File: config.mk
export PLATFORM = ihp-sg13g2
export DESIGN_NAME = uart_alu_ctrl_flat
export DESIGN_NICKNAME = d
export VERILOG_FILES = /design/src/rtl/uart_alu_ctrl_pkg.sv /design/src/rtl/uart_alu_ctrl_if.sv /design/src/rtl/uart_alu_ctrl_timeout.sv /design/src/rtl/uart_alu_ctrl.sv /design/src/flat_wrapper.sv
export SDC_FILE = /design/constraint.sdc
export NUM_CORES = 1
export LEC_CHECK = 0
export BUFFER_PORTS_ARGS = -buffer_cell sg13g2_buf_2
export CAP_MARGIN = 20
export CORE_MARGIN = 30
export CORE_UTILIZATION = 53
export DETAILED_ROUTE_END_ITERATION = 16
export PLACE_DENSITY = 0.85
export SYNTH_ARGS = -nofsm -noshare
export SYNTH_HDL_FRONTEND = slang
export SYNTH_HIERARCHICAL = 1
export SYNTH_SLANG_ARGS = --single-unit
File: constraint.sdc
create_clock -name i_clk -period 1.3 [get_ports i_clk]
set_input_delay 0.26 -clock i_clk [delete_from_list [all_inputs] [get_ports i_clk]]
set_output_delay 0.26 -clock i_clk [all_outputs]
set_load 0.01 [all_outputs]
File: src/rtl/uart_alu_ctrl_pkg.sv
// Shared definitions for the UART command/response controller: state
// encoding, default widths and the opcode map agreed with the ALU.
package uart_alu_pkg;

   localparam int N_BITS_DEF = 8;
   localparam int N_OP_DEF   = 6;

   typedef enum logic [2:0] {
      ST_WAIT_A  = 3'd0,
      ST_WAIT_B  = 3'd1,
      ST_WAIT_OP = 3'd2,
      ST_EXEC    = 3'd3,
      ST_SEND    = 3'd4,
      ST_WAIT_TX = 3'd5
   } state_t;

   localparam logic [5:0] OP_ADD = 6'h20;
   localparam logic [5:0] OP_SUB = 6'h22;
   localparam logic [5:0] OP_AND = 6'h24;
   localparam logic [5:0] OP_OR  = 6'h25;
   localparam logic [5:0] OP_XOR = 6'h26;
   localparam logic [5:0] OP_SRA = 6'h03;
   localparam logic [5:0] OP_SRL = 6'h02;
   localparam logic [5:0] OP_NOR = 6'h27;

   // The engine is busy from opcode capture until the transmitter reports done.
   function automatic logic is_busy_state(input state_t st);
      logic busy;
      case (st)
         ST_EXEC, ST_SEND, ST_WAIT_TX: busy = 1'b1;
         default:                      busy = 1'b0;
      endcase
      return busy;
   endfunction

endpackage

File: src/rtl/uart_alu_ctrl_if.sv
// Bundle of the UART receive/transmit handshakes and the ALU operand/result
// bus. The controller uses the slave view; its environment uses master.
interface uart_alu_ctrl_if #(
   parameter int N_BITS = 8,
   parameter int N_OP   = 6
);
   logic              i_rx_done;
   logic [N_BITS-1:0] i_rx_data;
   logic              i_tx_done;
   logic [N_BITS-1:0] i_alu_result;
   logic [N_BITS-1:0] o_alu_a;
   logic [N_BITS-1:0] o_alu_b;
   logic [N_OP-1:0]   o_alu_op;
   logic              o_tx_start;
   logic [N_BITS-1:0] o_tx_data;
   logic              o_busy;
   logic              o_overrun;

   modport master (
      output i_rx_done, i_rx_data, i_tx_done, i_alu_result,
      input  o_alu_a, o_alu_b, o_alu_op, o_tx_start, o_tx_data, o_busy, o_overrun
   );

   modport slave (
      input  i_rx_done, i_rx_data, i_tx_done, i_alu_result,
      output o_alu_a, o_alu_b, o_alu_op, o_tx_start, o_tx_data, o_busy, o_overrun
   );
endinterface

File: src/rtl/uart_alu_ctrl_timeout.sv
// Inter-byte inactivity counter for the frame controller. Only compiled and
// used when UART_ALU_CTRL_TIMEOUT_EN is defined.
`ifdef UART_ALU_CTRL_TIMEOUT_EN
module ctrl_timeout #(
   parameter int TIMEOUT_CYCLES = 5_000_000
) (
   input  logic i_clk,
   input  logic i_reset,
   input  logic clear,
   input  logic enable,
   output logic expire
);
   localparam int CNT_W = $clog2(TIMEOUT_CYCLES + 1);
   localparam logic [CNT_W-1:0] CNT_MAX = CNT_W'(TIMEOUT_CYCLES);

   logic [CNT_W-1:0] cnt_r;

   // Count enabled cycles since the last clear, saturating at the limit.
   always_ff @(posedge i_clk or negedge i_reset) begin
      if (!i_reset) begin
         cnt_r <= '0;
      end else if (clear) begin
         cnt_r <= '0;
      end else if (enable && (cnt_r != CNT_MAX)) begin
         cnt_r <= cnt_r + CNT_W'(1);
      end else begin
         cnt_r <= cnt_r;
      end
   end

   // A clear in the same cycle (accepted byte) overrides expiry.
   assign expire = enable && !clear && (cnt_r == CNT_MAX);
endmodule
`endif

File: src/rtl/uart_alu_ctrl.sv
// Frame controller: collects operand A, operand B and opcode bytes from the
// UART receiver, drives them to an external ALU, and sends the result byte
// back through the UART transmitter. Optional inter-byte timeout is enabled
// with the UART_ALU_CTRL_TIMEOUT_EN macro.
module uart_alu_ctrl
   import uart_alu_pkg::*;
#(
   parameter int N_BITS         = N_BITS_DEF,
   parameter int N_OP           = N_OP_DEF,
   parameter int TIMEOUT_CYCLES = 5_000_000
) (
   input logic            i_clk,
   input logic            i_reset,
   uart_alu_ctrl_if.slave bus
);

   state_t            state_r, state_s;
   logic [N_BITS-1:0] alu_a_r, alu_a_s;
   logic [N_BITS-1:0] alu_b_r, alu_b_s;
   logic [N_OP-1:0]   alu_op_r, alu_op_s;
   logic [N_BITS-1:0] tx_data_r, tx_data_s;
   logic              tx_start_r, tx_start_s;
   logic              busy_r, busy_s;
   logic              overrun_r, overrun_s;
   logic              expire_s;

`ifdef UART_ALU_CTRL_TIMEOUT_EN
   logic to_en_s;
   logic to_clear_s;

   // Only the middle of a frame is timed; any received byte restarts the count.
   assign to_en_s    = (state_r == ST_WAIT_B) || (state_r == ST_WAIT_OP);
   assign to_clear_s = !to_en_s || bus.i_rx_done;

   ctrl_timeout #(
      .TIMEOUT_CYCLES (TIMEOUT_CYCLES)
   ) u_timeout (
      .i_clk   (i_clk),
      .i_reset (i_reset),
      .clear   (to_clear_s),
      .enable  (to_en_s),
      .expire  (expire_s)
   );
`else
   assign expire_s = 1'b0;
`endif

   // State register.
   always_ff @(posedge i_clk or negedge i_reset) begin
      if (!i_reset) begin
         state_r <= ST_WAIT_A;
      end else begin
         state_r <= state_s;
      end
   end

   // Next-state logic; a received byte always wins over a coincident timeout.
   always_comb begin
      state_s = state_r;
      case (state_r)
         ST_WAIT_A: begin
            if (bus.i_rx_done) state_s = ST_WAIT_B;
            else               state_s = ST_WAIT_A;
         end
         ST_WAIT_B: begin
            if (bus.i_rx_done) state_s = ST_WAIT_OP;
            else if (expire_s) state_s = ST_WAIT_A;
            else               state_s = ST_WAIT_B;
         end
         ST_WAIT_OP: begin
            if (bus.i_rx_done) state_s = ST_EXEC;
            else if (expire_s) state_s = ST_WAIT_A;
            else               state_s = ST_WAIT_OP;
         end
         ST_EXEC:    state_s = ST_SEND;
         ST_SEND:    state_s = ST_WAIT_TX;
         ST_WAIT_TX: begin
            if (bus.i_tx_done) state_s = ST_WAIT_A;
            else               state_s = ST_WAIT_TX;
         end
         default:    state_s = ST_WAIT_A;
      endcase
   end

   // Next values of the output registers: captures, result latch and pulses.
   always_comb begin
      alu_a_s   = alu_a_r;
      alu_b_s   = alu_b_r;
      alu_op_s  = alu_op_r;
      tx_data_s = tx_data_r;
      overrun_s = 1'b0;
      case (state_r)
         ST_WAIT_A: begin
            if (bus.i_rx_done) alu_a_s = bus.i_rx_data;
            else               alu_a_s = alu_a_r;
         end
         ST_WAIT_B: begin
            if (bus.i_rx_done) alu_b_s = bus.i_rx_data;
            else               alu_b_s = alu_b_r;
         end
         ST_WAIT_OP: begin
            if (bus.i_rx_done) alu_op_s = bus.i_rx_data[N_OP-1:0];
            else               alu_op_s = alu_op_r;
         end
         ST_EXEC: begin
            tx_data_s = bus.i_alu_result;
            overrun_s = bus.i_rx_done;
         end
         ST_SEND:    overrun_s = bus.i_rx_done;
         ST_WAIT_TX: overrun_s = bus.i_rx_done;
         default:    overrun_s = 1'b0;
      endcase
      tx_start_s = (state_s == ST_SEND);
      busy_s     = is_busy_state(state_s);
   end

   // Output registers; reset clears every output including captured operands.
   always_ff @(posedge i_clk or negedge i_reset) begin
      if (!i_reset) begin
         alu_a_r    <= '0;
         alu_b_r    <= '0;
         alu_op_r   <= '0;
         tx_data_r  <= '0;
         tx_start_r <= 1'b0;
         busy_r     <= 1'b0;
         overrun_r  <= 1'b0;
      end else begin
         alu_a_r    <= alu_a_s;
         alu_b_r    <= alu_b_s;
         alu_op_r   <= alu_op_s;
         tx_data_r  <= tx_data_s;
         tx_start_r <= tx_start_s;
         busy_r     <= busy_s;
         overrun_r  <= overrun_s;
      end
   end

   assign bus.o_alu_a    = alu_a_r;
   assign bus.o_alu_b    = alu_b_r;
   assign bus.o_alu_op   = alu_op_r;
   assign bus.o_tx_data  = tx_data_r;
   assign bus.o_tx_start = tx_start_r;
   assign bus.o_busy     = busy_r;
   assign bus.o_overrun  = overrun_r;

endmodule

File: src/flat_wrapper.sv
// flat-port wrapper written by rule: the top's interface ports become plain ports
module uart_alu_ctrl_flat import uart_alu_pkg::*;
#(
   parameter int N_BITS         = N_BITS_DEF,
   parameter int N_OP           = N_OP_DEF,
   parameter int TIMEOUT_CYCLES = 5_000_000
)
  (i_clk, i_reset, bus_i_rx_done, bus_i_rx_data, bus_i_tx_done, bus_i_alu_result, bus_o_alu_a, bus_o_alu_b, bus_o_alu_op, bus_o_tx_start, bus_o_tx_data, bus_o_busy, bus_o_overrun);
  uart_alu_ctrl_if #(.N_BITS(N_BITS), .N_OP(N_OP)) bus_i ();
  input logic i_clk;
  input logic i_reset;
  input wire logic [$bits(bus_i.i_rx_done)-1:0] bus_i_rx_done;
  input wire logic [$bits(bus_i.i_rx_data)-1:0] bus_i_rx_data;
  input wire logic [$bits(bus_i.i_tx_done)-1:0] bus_i_tx_done;
  input wire logic [$bits(bus_i.i_alu_result)-1:0] bus_i_alu_result;
  output wire logic [$bits(bus_i.o_alu_a)-1:0] bus_o_alu_a;
  output wire logic [$bits(bus_i.o_alu_b)-1:0] bus_o_alu_b;
  output wire logic [$bits(bus_i.o_alu_op)-1:0] bus_o_alu_op;
  output wire logic [$bits(bus_i.o_tx_start)-1:0] bus_o_tx_start;
  output wire logic [$bits(bus_i.o_tx_data)-1:0] bus_o_tx_data;
  output wire logic [$bits(bus_i.o_busy)-1:0] bus_o_busy;
  output wire logic [$bits(bus_i.o_overrun)-1:0] bus_o_overrun;
  assign bus_i.i_rx_done = bus_i_rx_done;
  assign bus_i.i_rx_data = bus_i_rx_data;
  assign bus_i.i_tx_done = bus_i_tx_done;
  assign bus_i.i_alu_result = bus_i_alu_result;
  assign bus_o_alu_a = bus_i.o_alu_a;
  assign bus_o_alu_b = bus_i.o_alu_b;
  assign bus_o_alu_op = bus_i.o_alu_op;
  assign bus_o_tx_start = bus_i.o_tx_start;
  assign bus_o_tx_data = bus_i.o_tx_data;
  assign bus_o_busy = bus_i.o_busy;
  assign bus_o_overrun = bus_i.o_overrun;
  uart_alu_ctrl #(.N_BITS(N_BITS), .N_OP(N_OP), .TIMEOUT_CYCLES(TIMEOUT_CYCLES)) u_core (.i_clk(i_clk), .i_reset(i_reset), .bus(bus_i));
endmodule
==> out/qor.yml, run 1 <==
outcome:
  status: "finished, final reports clean"
detailed_routing:
  vias: 899
  dr.pass1.iters: 4
  drt-total-wl_mm: 5.199
  drt_iter0_drc: 43
  drc_errors: 0
  routedWlPerCell_um: 32.29
  wl_metal4_um: 65
  wl_metal3_mm: 2.636
  metal2_length_mm: 2.497
  ant_nets: 0
  via_per_inst: 5.584
flow_run:
  drv_cap: 0
yosys:
  synth-seq-cells: 36
  avgSynthCellArea_um2: 28.17
  synth_area_mm2: 0.002564
  synth_cell_types: 16
  syn_nets: 111
  synth-seq-area-share_pct: 68.79
  synth_cells: 91
  synth_warnings: 4
sta:
  rsz0062_at_grt: "false"
  relSlewSlack_pct: 90.73
  hold_viol_final: 0
  skew_ns: 0.005617
  maxClockFrequency_ghz: 1.006
  drv_fanout: 0
  final-setup-viol-count: 0
  fin_crit_sh_pct: 76.43
  worst_hold_slack_ns: 0.2127
  min_period_ns: 0.9936
  slew_viol_final: 0
  setup_slack_ns: 0.3064
  tightestPinTransition_ns: 0.2325
  fin_setup_tns_ns: 0
global_routing:
  antenna_found_initial: 0
  grt_max_degree: 9
  grt_pass1_wl_mm: 7.228
  grt_pass1_vias: 1001
  grt_overflow_total: 0
  grt_usage_pct: 4.259
clocking:
  clk_latency_ns: 0.23
  clockBufferDepth: 2
  postCtsResizedCells: 0
  tritoncts: "done"
  cts_sinks: 36
  holdBufCountCts: 0
  cts_setup_buffers: 0
  root_buffer: "buf_2"
  clk_pin_slew_worst_paths_ns: 0.06
  cts_buffers: 9
  htreeDepth: 3
power:
  power.internal_mw: 3.049
  p_switching_mw: 0.9233
  switching_share_pct: 23.24
  ir_worst_vdd_v: 0.009111
  leakagePower_nw: 119.5
  clkPwrFrac_pct: 9.5
  pwr-share-seq_pct: 61.7
  combPwrFrac_pct: 28.7
  powerDensity_mw_per_mm2: 1260
layout:
  fin_nets: 179
  fill_cells: 216
  drive_gt1_share_pct: 40.99
  diodes: 0
  syn_to_final_growth_pct: 22.93
  fin_util_pct: 67.01
  multi_input_area_um2: 745.7
  final_area_mm2: 0.003152
  seq_area_mm2: 0.001764
placement:
  hpwlAfterDp_mm: 4.292
  place_area_mm2: 0.003048
  routabilityCongestion: 0.5729
  portBuffers: 52
  pre_cts_ws_ns: 0.3145
setup_path:
  reg2reg_slack_ns: 0.31
  cp_max_fo: 8
  startpoint_type: "flop"
  ff2ff_path_depth: 4
  worstPathArrival_ns: 1.11
  r2r-end: "u_core/bus.o_tx_data[0]"
  endpoint_kind: "flop"
  worstPathRequired_ns: 1.42
  crit-reg2reg-launch: "u_core/state_r[0]"
  worstSetupPathType: "flop to flop"
die:
  die-area_mm2: 0.01678
  fp.coreArea_mm2: 0.004703
  start_util_pct: 54.51
  die_h_um: 129.6
  fp.dieW_um: 129.6
  num_rows: 18
  ios: 53
  n_tap_cell: 0
min_path:
  holdPathEnd: "u_core/bus.o_tx_data[4]"
  hp-start: "bus_i_alu_result[4]"
  hold_depth: 2
  min_path_type: "primary input to flop"
-- cells by family (layout without fill, tap and decap cells) --
group           after synthesis  after routing  synth area share [%]
buf+inv                       5             75                 2.123
compound gates                8              8                 3.183
flops                        36             36                 68.79
simple gates                 12             12                 4.671
mux                          30             30                 21.23
-- through the flow --
step / instances / power [mW]
floorplan: 91 / 3.085
global placement: 148 / 3.608
detailed placement: 148 / 3.654
CTS: 161 / 4.023
global route: 161 / 4.155
finish: 161 / 3.973
-- worst max-delay path, cell delays in order, from the launching register on --
cell      delay [ns]
dfrbpq_1        0.25
nor2b_2         0.17
nand2_2         0.10
buf_1           0.18
mux2_1          0.16
-- synthesized netlist by cell type, drive strengths merged --
library cell	n	area (um2)
a22oi	1	10.85
nand2	4	39.92
nor2b	3	34.47
buf	2	38.10
mux2	30	544.3
inv	3	16.33
nand2b	2	18.14
and3	1	12.70
a21o	2	25.40
dfrbpq	36	1764
a21oi	2	18.14
nor2	2	14.52
o21ai	3	27.22
-- worst max path at each step --
stage | endpoint | cells past startpoint | slack [ns] | from
floorplan | u_core/bus.o_alu_op[0] | 4 | 0.49 | u_core/state_r[2]
global placement | u_core/bus.o_alu_b[1] | 4 | 0.33 | bus_i_rx_done
detailed placement | u_core/bus.o_tx_data[0] | 4 | 0.31 | u_core/state_r[0]
CTS | u_core/bus.o_tx_data[3] | 4 | 0.30 | u_core/state_r[0]
global route | u_core/bus.o_tx_data[3] | 4 | 0.24 | u_core/state_r[0]
finish | u_core/bus.o_tx_data[0] | 4 | 0.31 | u_core/state_r[0]
-- layer usage --
metal / vias to the layer above / global-route usage, % / part of all wire (%)
Metal3: 8 / 7.790 / 51
Metal1: 484 / - / -
Metal2: 407 / 9.396 / 48
Metal4: 0 / 0 / 1.3
Metal5: - / 0 / 0
-- cell type report --
type                       count  share of cell area, %
clock inverter                 4                 0.6908
inverter                       3                 0.5181
timing repair buffer          59                  16.58
clock buffer                   9                  2.591
sequential                    36                  55.96
multi-input combinational     50                  23.66
-- flip-flops by register name, indices dropped and copies added, names as in the netlist --
signal / cells
u_core/bus.o_busy: 1
u_core/bus.o_tx_start: 1
u_core/bus.o_overrun: 1
u_core/bus.o_alu_b: 8
u_core/bus.o_alu_a: 8
u_core/bus.o_tx_data: 8
u_core/state_r: 3
u_core/bus.o_alu_op: 6
-- layout by cell type (no fill, tap or decap) --
cell and instances:
nand2_2 3, nor2_1 2, a22oi_1 1, buf_2 61
inv_1 7, a21oi_1 2, buf_1 7, mux2_1 30
dfrbpq_1 36, nor2b_2 2, nand2b_1 2, and3_1 1
o21ai_1 3, nand2_1 1, nor2b_1 1, a21o_1 2
-- power groups by stage --
stage / Clock (mW) / Combinational, mW / Sequential (mW)
after detailed placement: 0 / 1.17 / 2.48
after floorplan: 0 / 0.551 / 2.53
final: 0.379 / 1.14 / 2.45
after global placement: 0 / 1.15 / 2.46
after global routing: 0.426 / 1.24 / 2.49
after CTS: 0.389 / 1.17 / 2.46
No activity file was read; power rests on OpenSTA's default activity.
==> run 2: changes to the inputs <==
--- a/config.mk
+++ b/config.mk
@@ -5,12 +5,13 @@
 export SDC_FILE = /design/constraint.sdc
 export NUM_CORES = 1
 export LEC_CHECK = 0
+export ABC_AREA = 1
 export BUFFER_PORTS_ARGS = -buffer_cell sg13g2_buf_2
 export CAP_MARGIN = 20
 export CORE_MARGIN = 30
-export CORE_UTILIZATION = 53
+export CORE_UTILIZATION = 50
 export DETAILED_ROUTE_END_ITERATION = 16
-export PLACE_DENSITY = 0.85
+export PLACE_DENSITY = 0.8
 export SYNTH_ARGS = -nofsm -noshare
 export SYNTH_HDL_FRONTEND = slang
 export SYNTH_HIERARCHICAL = 1
==> constraint.sdc (replaced) <==
create_clock -name i_clk -period 1 [get_ports i_clk]
set_input_delay 0.2 -clock i_clk [delete_from_list [all_inputs] [get_ports i_clk]]
set_output_delay 0.2 -clock i_clk [all_outputs]
set_load 0.01 [all_outputs]
==> out/qor.yml, run 2 <==
outcome:
  status: "finished, final reports clean"  # unchanged
setup_path:
  worstPathRequired_ns: 1.10  # was 1.42 ns
  worstPathArrival_ns: 1.02  # was 1.11 ns
  reg2reg_slack_ns: 0.08  # was 0.31 ns
  cp_max_fo: 8  # unchanged
  startpoint_type: "flop"  # unchanged
  worstSetupPathType: "flop to flop"  # unchanged
  ff2ff_path_depth: 5  # was 4
  endpoint_kind: "flop"  # unchanged
clocking:
  cts_setup_buffers: 0  # unchanged
  root_buffer: "buf_4"  # was buf_2
  clockBufferDepth: 2  # unchanged
  cts_buffers: 9  # unchanged
  htreeDepth: 3  # unchanged
  clk_pin_slew_worst_paths_ns: 0.04  # was 0.06 ns
  clk_latency_ns: 0.22  # was 0.23 ns
  tritoncts: "done"  # unchanged
  cts_sinks: 36  # unchanged
sta:
  rsz0062_at_grt: "false"  # unchanged
  setup_slack_ns: 0.08140  # was 0.3064 ns
  tightestPinTransition_ns: 0.2162  # was 0.2325 ns
  worst_hold_slack_ns: 0.1522  # was 0.2127 ns
  min_period_ns: 0.9186  # was 0.9936 ns
  drv_fanout: 0  # unchanged
  skew_ns: 0.003034  # was 0.005617 ns
  fin_crit_sh_pct: 91.86  # was 76.43%
  hold_viol_final: 0  # unchanged
  final-setup-viol-count: 0  # unchanged
  fin_setup_tns_ns: 0  # unchanged
  relSlewSlack_pct: 91.38  # was 90.73%
  slew_viol_final: 0  # unchanged
  maxClockFrequency_ghz: 1.089  # was 1.006 GHz
global_routing:
  grt_pass1_vias: 1305  # was 1001
  antenna_found_initial: 0  # unchanged
  grt_usage_pct: 4.664  # was 4.259%
  grt_overflow_total: 0  # unchanged
  grt_pass1_wl_mm: 8.848  # was 7.228 mm
  grt_max_degree: 9  # unchanged
flow_run:
  drv_cap: 0  # unchanged
yosys:
  synth-seq-cells: 36  # unchanged
  yosysMostFrequentCell: "nand2_1"  # was dfrbpq_1
  synthTopCellsByCount: "49 x nand2_1, 36 x dfrbpq_1, 18 x inv_1, 16 x o21ai_1, 11 x nand3_1"  # was 36 x dfrbpq_1, 30 x mux2_1, 3 x inv_1, 3 x nand2_2, 3 x o21ai_1
  synth_warnings: 4  # unchanged
  avgSynthCellArea_um2: 17.85  # was 28.17 um2
  synthTopCellsByArea: "dfrbpq_1 64%, nand2_1 13%, o21ai_1 5.3%"  # was dfrbpq_1 69%, mux2_1 21%, nand2_2 1.3%
  syn_nets: 174  # was 111
  synth_area_mm2: 0.002749  # was 0.002564 mm2
  netlist.area_leader.share_pct: 64.16  # was 68.79%
  yosys.area.top_type: "dfrbpq_1"  # unchanged
  synth-seq-area-share_pct: 64.16  # was 68.79%
  synth_cells: 154  # was 91
  ys.flop_type: "dfrbpq_1"  # unchanged
  synth_cell_types: 16  # unchanged
layout:
  multi_input_area_um2: 769.3  # was 745.7 um2
  layout_commonest_cell: "buf_2"  # unchanged
  layout_common_cells: "53 x buf_2, 49 x nand2_1, 36 x dfrbpq_1"  # was 61 x buf_2, 36 x dfrbpq_1, 30 x mux2_1
  final_area_mm2: 0.003398  # was 0.003152 mm2
  drive_gt1_share_pct: 29.69  # was 40.99%
  fin_nets: 247  # was 179
  seq_area_mm2: 0.001764  # unchanged
  diodes: 0  # unchanged
  fill_cells: 285  # was 216
  syn_to_final_growth_pct: 23.63  # was 22.93%
detailed_routing:
  metal2_length_mm: 3.187  # was 2.497 mm
  wl_metal4_um: 108  # was 65 um
  vias: 1271  # was 899
  via_per_inst: 5.550  # was 5.584
  routedWlPerCell_um: 26.45  # was 32.29 um
  wl_metal3_mm: 2.762  # was 2.636 mm
  drt_iter0_drc: 41  # was 43
  ant_nets: 0  # unchanged
  drt-total-wl_mm: 6.058  # was 5.199 mm
  drc_errors: 0  # unchanged
  dr.pass1.iters: 4  # unchanged
die:
  start_util_pct: 52.12  # was 54.51%
  fp.coreArea_mm2: 0.005274  # was 0.004703 mm2
  n_tap_cell: 0  # unchanged
  ios: 53  # unchanged
  die-area_mm2: 0.01799  # was 0.01678 mm2
  fp.dieW_um: 134.1  # was 129.6 um
  die_h_um: 134.1  # was 129.6 um
  num_rows: 19  # was 18
min_path:
  min_path_type: "primary input to flop"  # unchanged
  hold_depth: 3  # was 2
power:
  powerDensity_mw_per_mm2: 1499  # was 1260 mW/mm2
  totalPowerFinal_mw: 5.095  # was 3.973 mW
  leakagePower_nw: 133.2  # was 119.5 nW
  ir_worst_vdd_v: 0.03182  # was 0.009111 V
placement:
  pre_cts_ws_ns: 0.05889  # was 0.3145 ns
  portBuffers: 52  # unchanged
  hpwlAfterDp_mm: 4.948  # was 4.292 mm
  place_area_mm2: 0.003242  # was 0.003048 mm2
  routabilityCongestion: 0.5376  # was 0.5729
[run 2: repair_timing]
action / in CTS / in global routing
resized for setup: 0 / 1
hold endpoints to repair: 0 / 0
hold buffers: 0 / 0
endpoints found under the setup margin: 0 / 4
[run 2: cells by family (layout without fill, tap and decap cells)]
family | Yosys count | in the layout | share of synthesized area (%)
AOI/OAI and AO/OA | 17 | 17 | 5.611
buffers and inverters | 26 | 101 | 7.987
DFF | 36 | 36 | 64.16
and+or+nand+nor | 75 | 75 | 22.24
[run 2: path summary, 6_finish.rpt]
path,startpoint,endpoint
max in group asynchronous,i_reset,u_core/bus.o_alu_b[3]
max reg2reg,u_core/state_r[0],u_core/bus.o_alu_b[0]
min reg2reg,u_core/bus.o_alu_b[4],u_core/bus.o_alu_b[4]
max,u_core/state_r[0],u_core/bus.o_alu_b[0]
min in group asynchronous,i_reset,u_core/bus.o_alu_b[5]
min,bus_i_alu_result[3],u_core/bus.o_tx_data[3]
[run 2: final cells by class]
type | instances | share of cell area (%)
multi-input combinational | 92 | 22.64
clock inverter | 4 | 0.6407
sequential | 36 | 51.90
inverter | 19 | 3.417
clock buffer | 9 | 3.844
timing repair buffer | 69 | 17.57
[run 2: critical path, stage by stage (launching register included)]
cell      delay [ns]
dfrbpq_1        0.26
buf_1           0.18
nand3_1         0.12
buf_1           0.13
nand2_1         0.05
nand2_1         0.06
[run 2: routing by layer]
metal	global-route usage, %	vias up	share of wire (%)
Metal5	0	-	0
Metal4	0	0	1.8
Metal3	7.698	23	46
Metal2	11.36	577	53
Metal1	-	671	-
[run 2: report_power, final]
part | internal (mW) | switching (mW)
clock | 0.341 | 0.329
combinational | 0.583 | 0.762
sequential | 2.85 | 0.230
[run 2: metrics by stage]
step | cells | util [%]
2_1_floorplan | 154 | -
3_3_place_gp | 216 | 61.47
3_5_place_dp | 216 | 61.47
4_1_cts | 229 | 64.36
5_1_grt | 229 | 64.43
6_report | 229 | 64.43
==> run 3: changes to the inputs <==
--- a/config.mk
+++ b/config.mk
@@ -6,6 +6,7 @@
 export NUM_CORES = 1
 export LEC_CHECK = 0
 export ABC_AREA = 1
+export ABC_CLOCK_PERIOD_IN_PS = 900
 export BUFFER_PORTS_ARGS = -buffer_cell sg13g2_buf_2
 export CAP_MARGIN = 20
 export CORE_MARGIN = 30
==> constraint.sdc (replaced) <==
create_clock -name i_clk -period 0.9 [get_ports i_clk]
set_input_delay 0.18 -clock i_clk [delete_from_list [all_inputs] [get_ports i_clk]]
set_output_delay 0.18 -clock i_clk [all_outputs]
set_load 0.01 [all_outputs]
==> out/qor.yml, run 3 (same netlist as run 2, synthesis figures left out) <==
outcome:
  status: "finished, final reports clean"  # unchanged
sta:
  rsz0062_at_grt: "false"  # unchanged
  skew_ns: 0.002982  # was 0.003034 ns
  relSlewSlack_pct: 91.14  # was 91.38%
  setup_slack_ns: 0.08570  # was 0.08140 ns
  worst_hold_slack_ns: 0.1392  # was 0.1522 ns
  maxClockFrequency_ghz: 1.228  # was 1.089 GHz
  fin_setup_tns_ns: 0  # unchanged
  fin_crit_sh_pct: 90.48  # was 91.86%
  slew_viol_final: 0  # unchanged
  hold_viol_final: 0  # unchanged
  tightestPinTransition_ns: 0.2221  # was 0.2162 ns
  final-setup-viol-count: 0  # unchanged
  drv_fanout: 0  # unchanged
  min_period_ns: 0.8143  # was 0.9186 ns
die:
  fp.dieW_um: 134.1  # unchanged
  num_rows: 19  # unchanged
  die_h_um: 134.1  # unchanged
  die-area_mm2: 0.01799  # unchanged
  ios: 53  # unchanged
  n_tap_cell: 0  # unchanged
  fp.coreArea_mm2: 0.005274  # unchanged
  start_util_pct: 52.12  # unchanged
clocking:
  holdBufCountCts: 0  # unchanged
  root_buffer: "buf_4"  # unchanged
  cts_setup_buffers: 0  # unchanged
  cts_sinks: 36  # unchanged
  clockBufferDepth: 2  # unchanged
  htreeDepth: 3  # unchanged
  clk_pin_slew_worst_paths_ns: 0.04  # about the same
  clk_latency_ns: 0.22  # about the same
  postCtsResizedCells: 0  # unchanged
  tritoncts: "done"  # unchanged
  cts_buffers: 9  # unchanged
layout:
  layout_common_cells: "56 x buf_2, 48 x nand2_1, 35 x dfrbpq_1"  # was 53 x buf_2, 49 x nand2_1, 36 x dfrbpq_1
  drive_gt1_share_pct: 31.60  # was 29.69%
  syn_to_final_growth_pct: 24.55  # was 23.63%
  diodes: 0  # unchanged
  fin_nets: 249  # was 247
  layout_commonest_cell: "buf_2"  # unchanged
  final_cells: 231  # was 229
  fill_cells: 293  # was 285
  final_area_mm2: 0.003424  # was 0.003398 mm2
  fin_util_pct: 64.91  # was 64.43%
detailed_routing:
  via_per_inst: 5.416  # was 5.550
  vias: 1251  # was 1271
  drt-total-wl_mm: 5.873  # was 6.058 mm
  ant_nets: 0  # unchanged
  drt_iter0_drc: 45  # was 41
  drc_errors: 0  # unchanged
  routedWlPerCell_um: 25.42  # was 26.45 um
  dr.pass1.iters: 4  # unchanged
setup_path:
  worstSetupPathType: "flop to flop"  # unchanged
  endpoint_kind: "flop"  # unchanged
  ff2ff_path_depth: 6  # was 5
  r2r-end: "u_core/bus.o_alu_op[0]"  # was u_core/bus.o_alu_b[0]
  startpoint_type: "flop"  # unchanged
  worstPathRequired_ns: 1.00  # was 1.10 ns
  crit-reg2reg-launch: "u_core/state_r[1]"  # was u_core/state_r[0]
  reg2reg_slack_ns: 0.09  # was 0.08 ns
  cp_max_fo: 8  # unchanged
  worstPathArrival_ns: 0.91  # was 1.02 ns
power:
  leakagePower_nw: 129.8  # was 133.2 nW
  totalPowerFinal_mw: 5.703  # was 5.095 mW
  powerDensity_mw_per_mm2: 1666  # was 1499 mW/mm2
  ir_worst_vdd_v: 0.01562  # was 0.03182 V
min_path:
  hold_depth: 3  # unchanged
  min_path_type: "primary input to flop"  # unchanged
  hp-start: "bus_i_alu_result[6]"  # was bus_i_alu_result[3]
  holdPathEnd: "u_core/bus.o_tx_data[6]"  # was u_core/bus.o_tx_data[3]
placement:
  hpwlAfterDp_mm: 4.927  # was 4.948 mm
  dp_cells: 218  # was 216
  place_area_mm2: 0.003260  # was 0.003242 mm2
  pre_cts_ws_ns: 0.01410  # was 0.05889 ns
  routabilityCongestion: 0.5362  # was 0.5376
  portBuffers: 52  # unchanged
global_routing:
  grt_max_degree: 9  # unchanged
  antenna_found_initial: 0  # unchanged
  grt_overflow_total: 0  # unchanged
  grt_pass1_wl_mm: 9.208  # was 8.848 mm
  grt_usage_pct: 4.743  # was 4.664%
  grt_pass1_vias: 1369  # was 1305
flow_run:
  drv_cap: 0  # unchanged
==> run 3: how the worst max path moves through the flow <==
stage,from,cells after the start,slack (ns),endpoint
after floorplan,bus_i_rx_done,6,0.09,u_core/bus.o_alu_a[0]
after global placement,bus_i_rx_done,6,0.05,u_core/bus.o_alu_a[7]
after detailed placement,bus_i_rx_done,6,0.01,u_core/bus.o_alu_a[6]
after CTS,u_core/state_r[2],4,0.005,u_core/bus.o_alu_b[3]
after global routing,u_core/state_r[1],6,0.01,u_core/bus.o_alu_op[4]
final,u_core/state_r[1],6,0.09,u_core/bus.o_alu_op[0]
==> run 3: power breakdown <==
part | internal, mW | switching (mW)
combinational | 0.669 | 0.873
sequential | 3.17 | 0.254
clock | 0.379 | 0.358
==> run 3: per-layer routing <==
metal	vias up	part of all wire [%]	routed length [um]	global-route usage, %
Metal3	14	46	2719	7.837
Metal5	-	0	0	0
Metal1	670	-	-	-
Metal2	567	53	3088	11.53
Metal4	0	1.1	66	0
==> run 3: worst max-delay path: stages (launching register included) <==
cell	delay [ns]
dfrbpq_1	0.19
inv_1	0.07
nor2_2	0.07
buf_2	0.13
nand2_2	0.12
nand2_1	0.06
nand2_1	0.05
==> run 3: layout make-up <==
type,instances,area [um2],area share [%]
Clock buffer,9,130.6,3.816
Clock inverter,4,21.77,0.6359
Inverter,19,116.1,3.392
Multi-Input combinational cell,92,772.9,22.58
Sequential cell,36,1765,51.56
Timing Repair Buffer,71,616.9,18.02
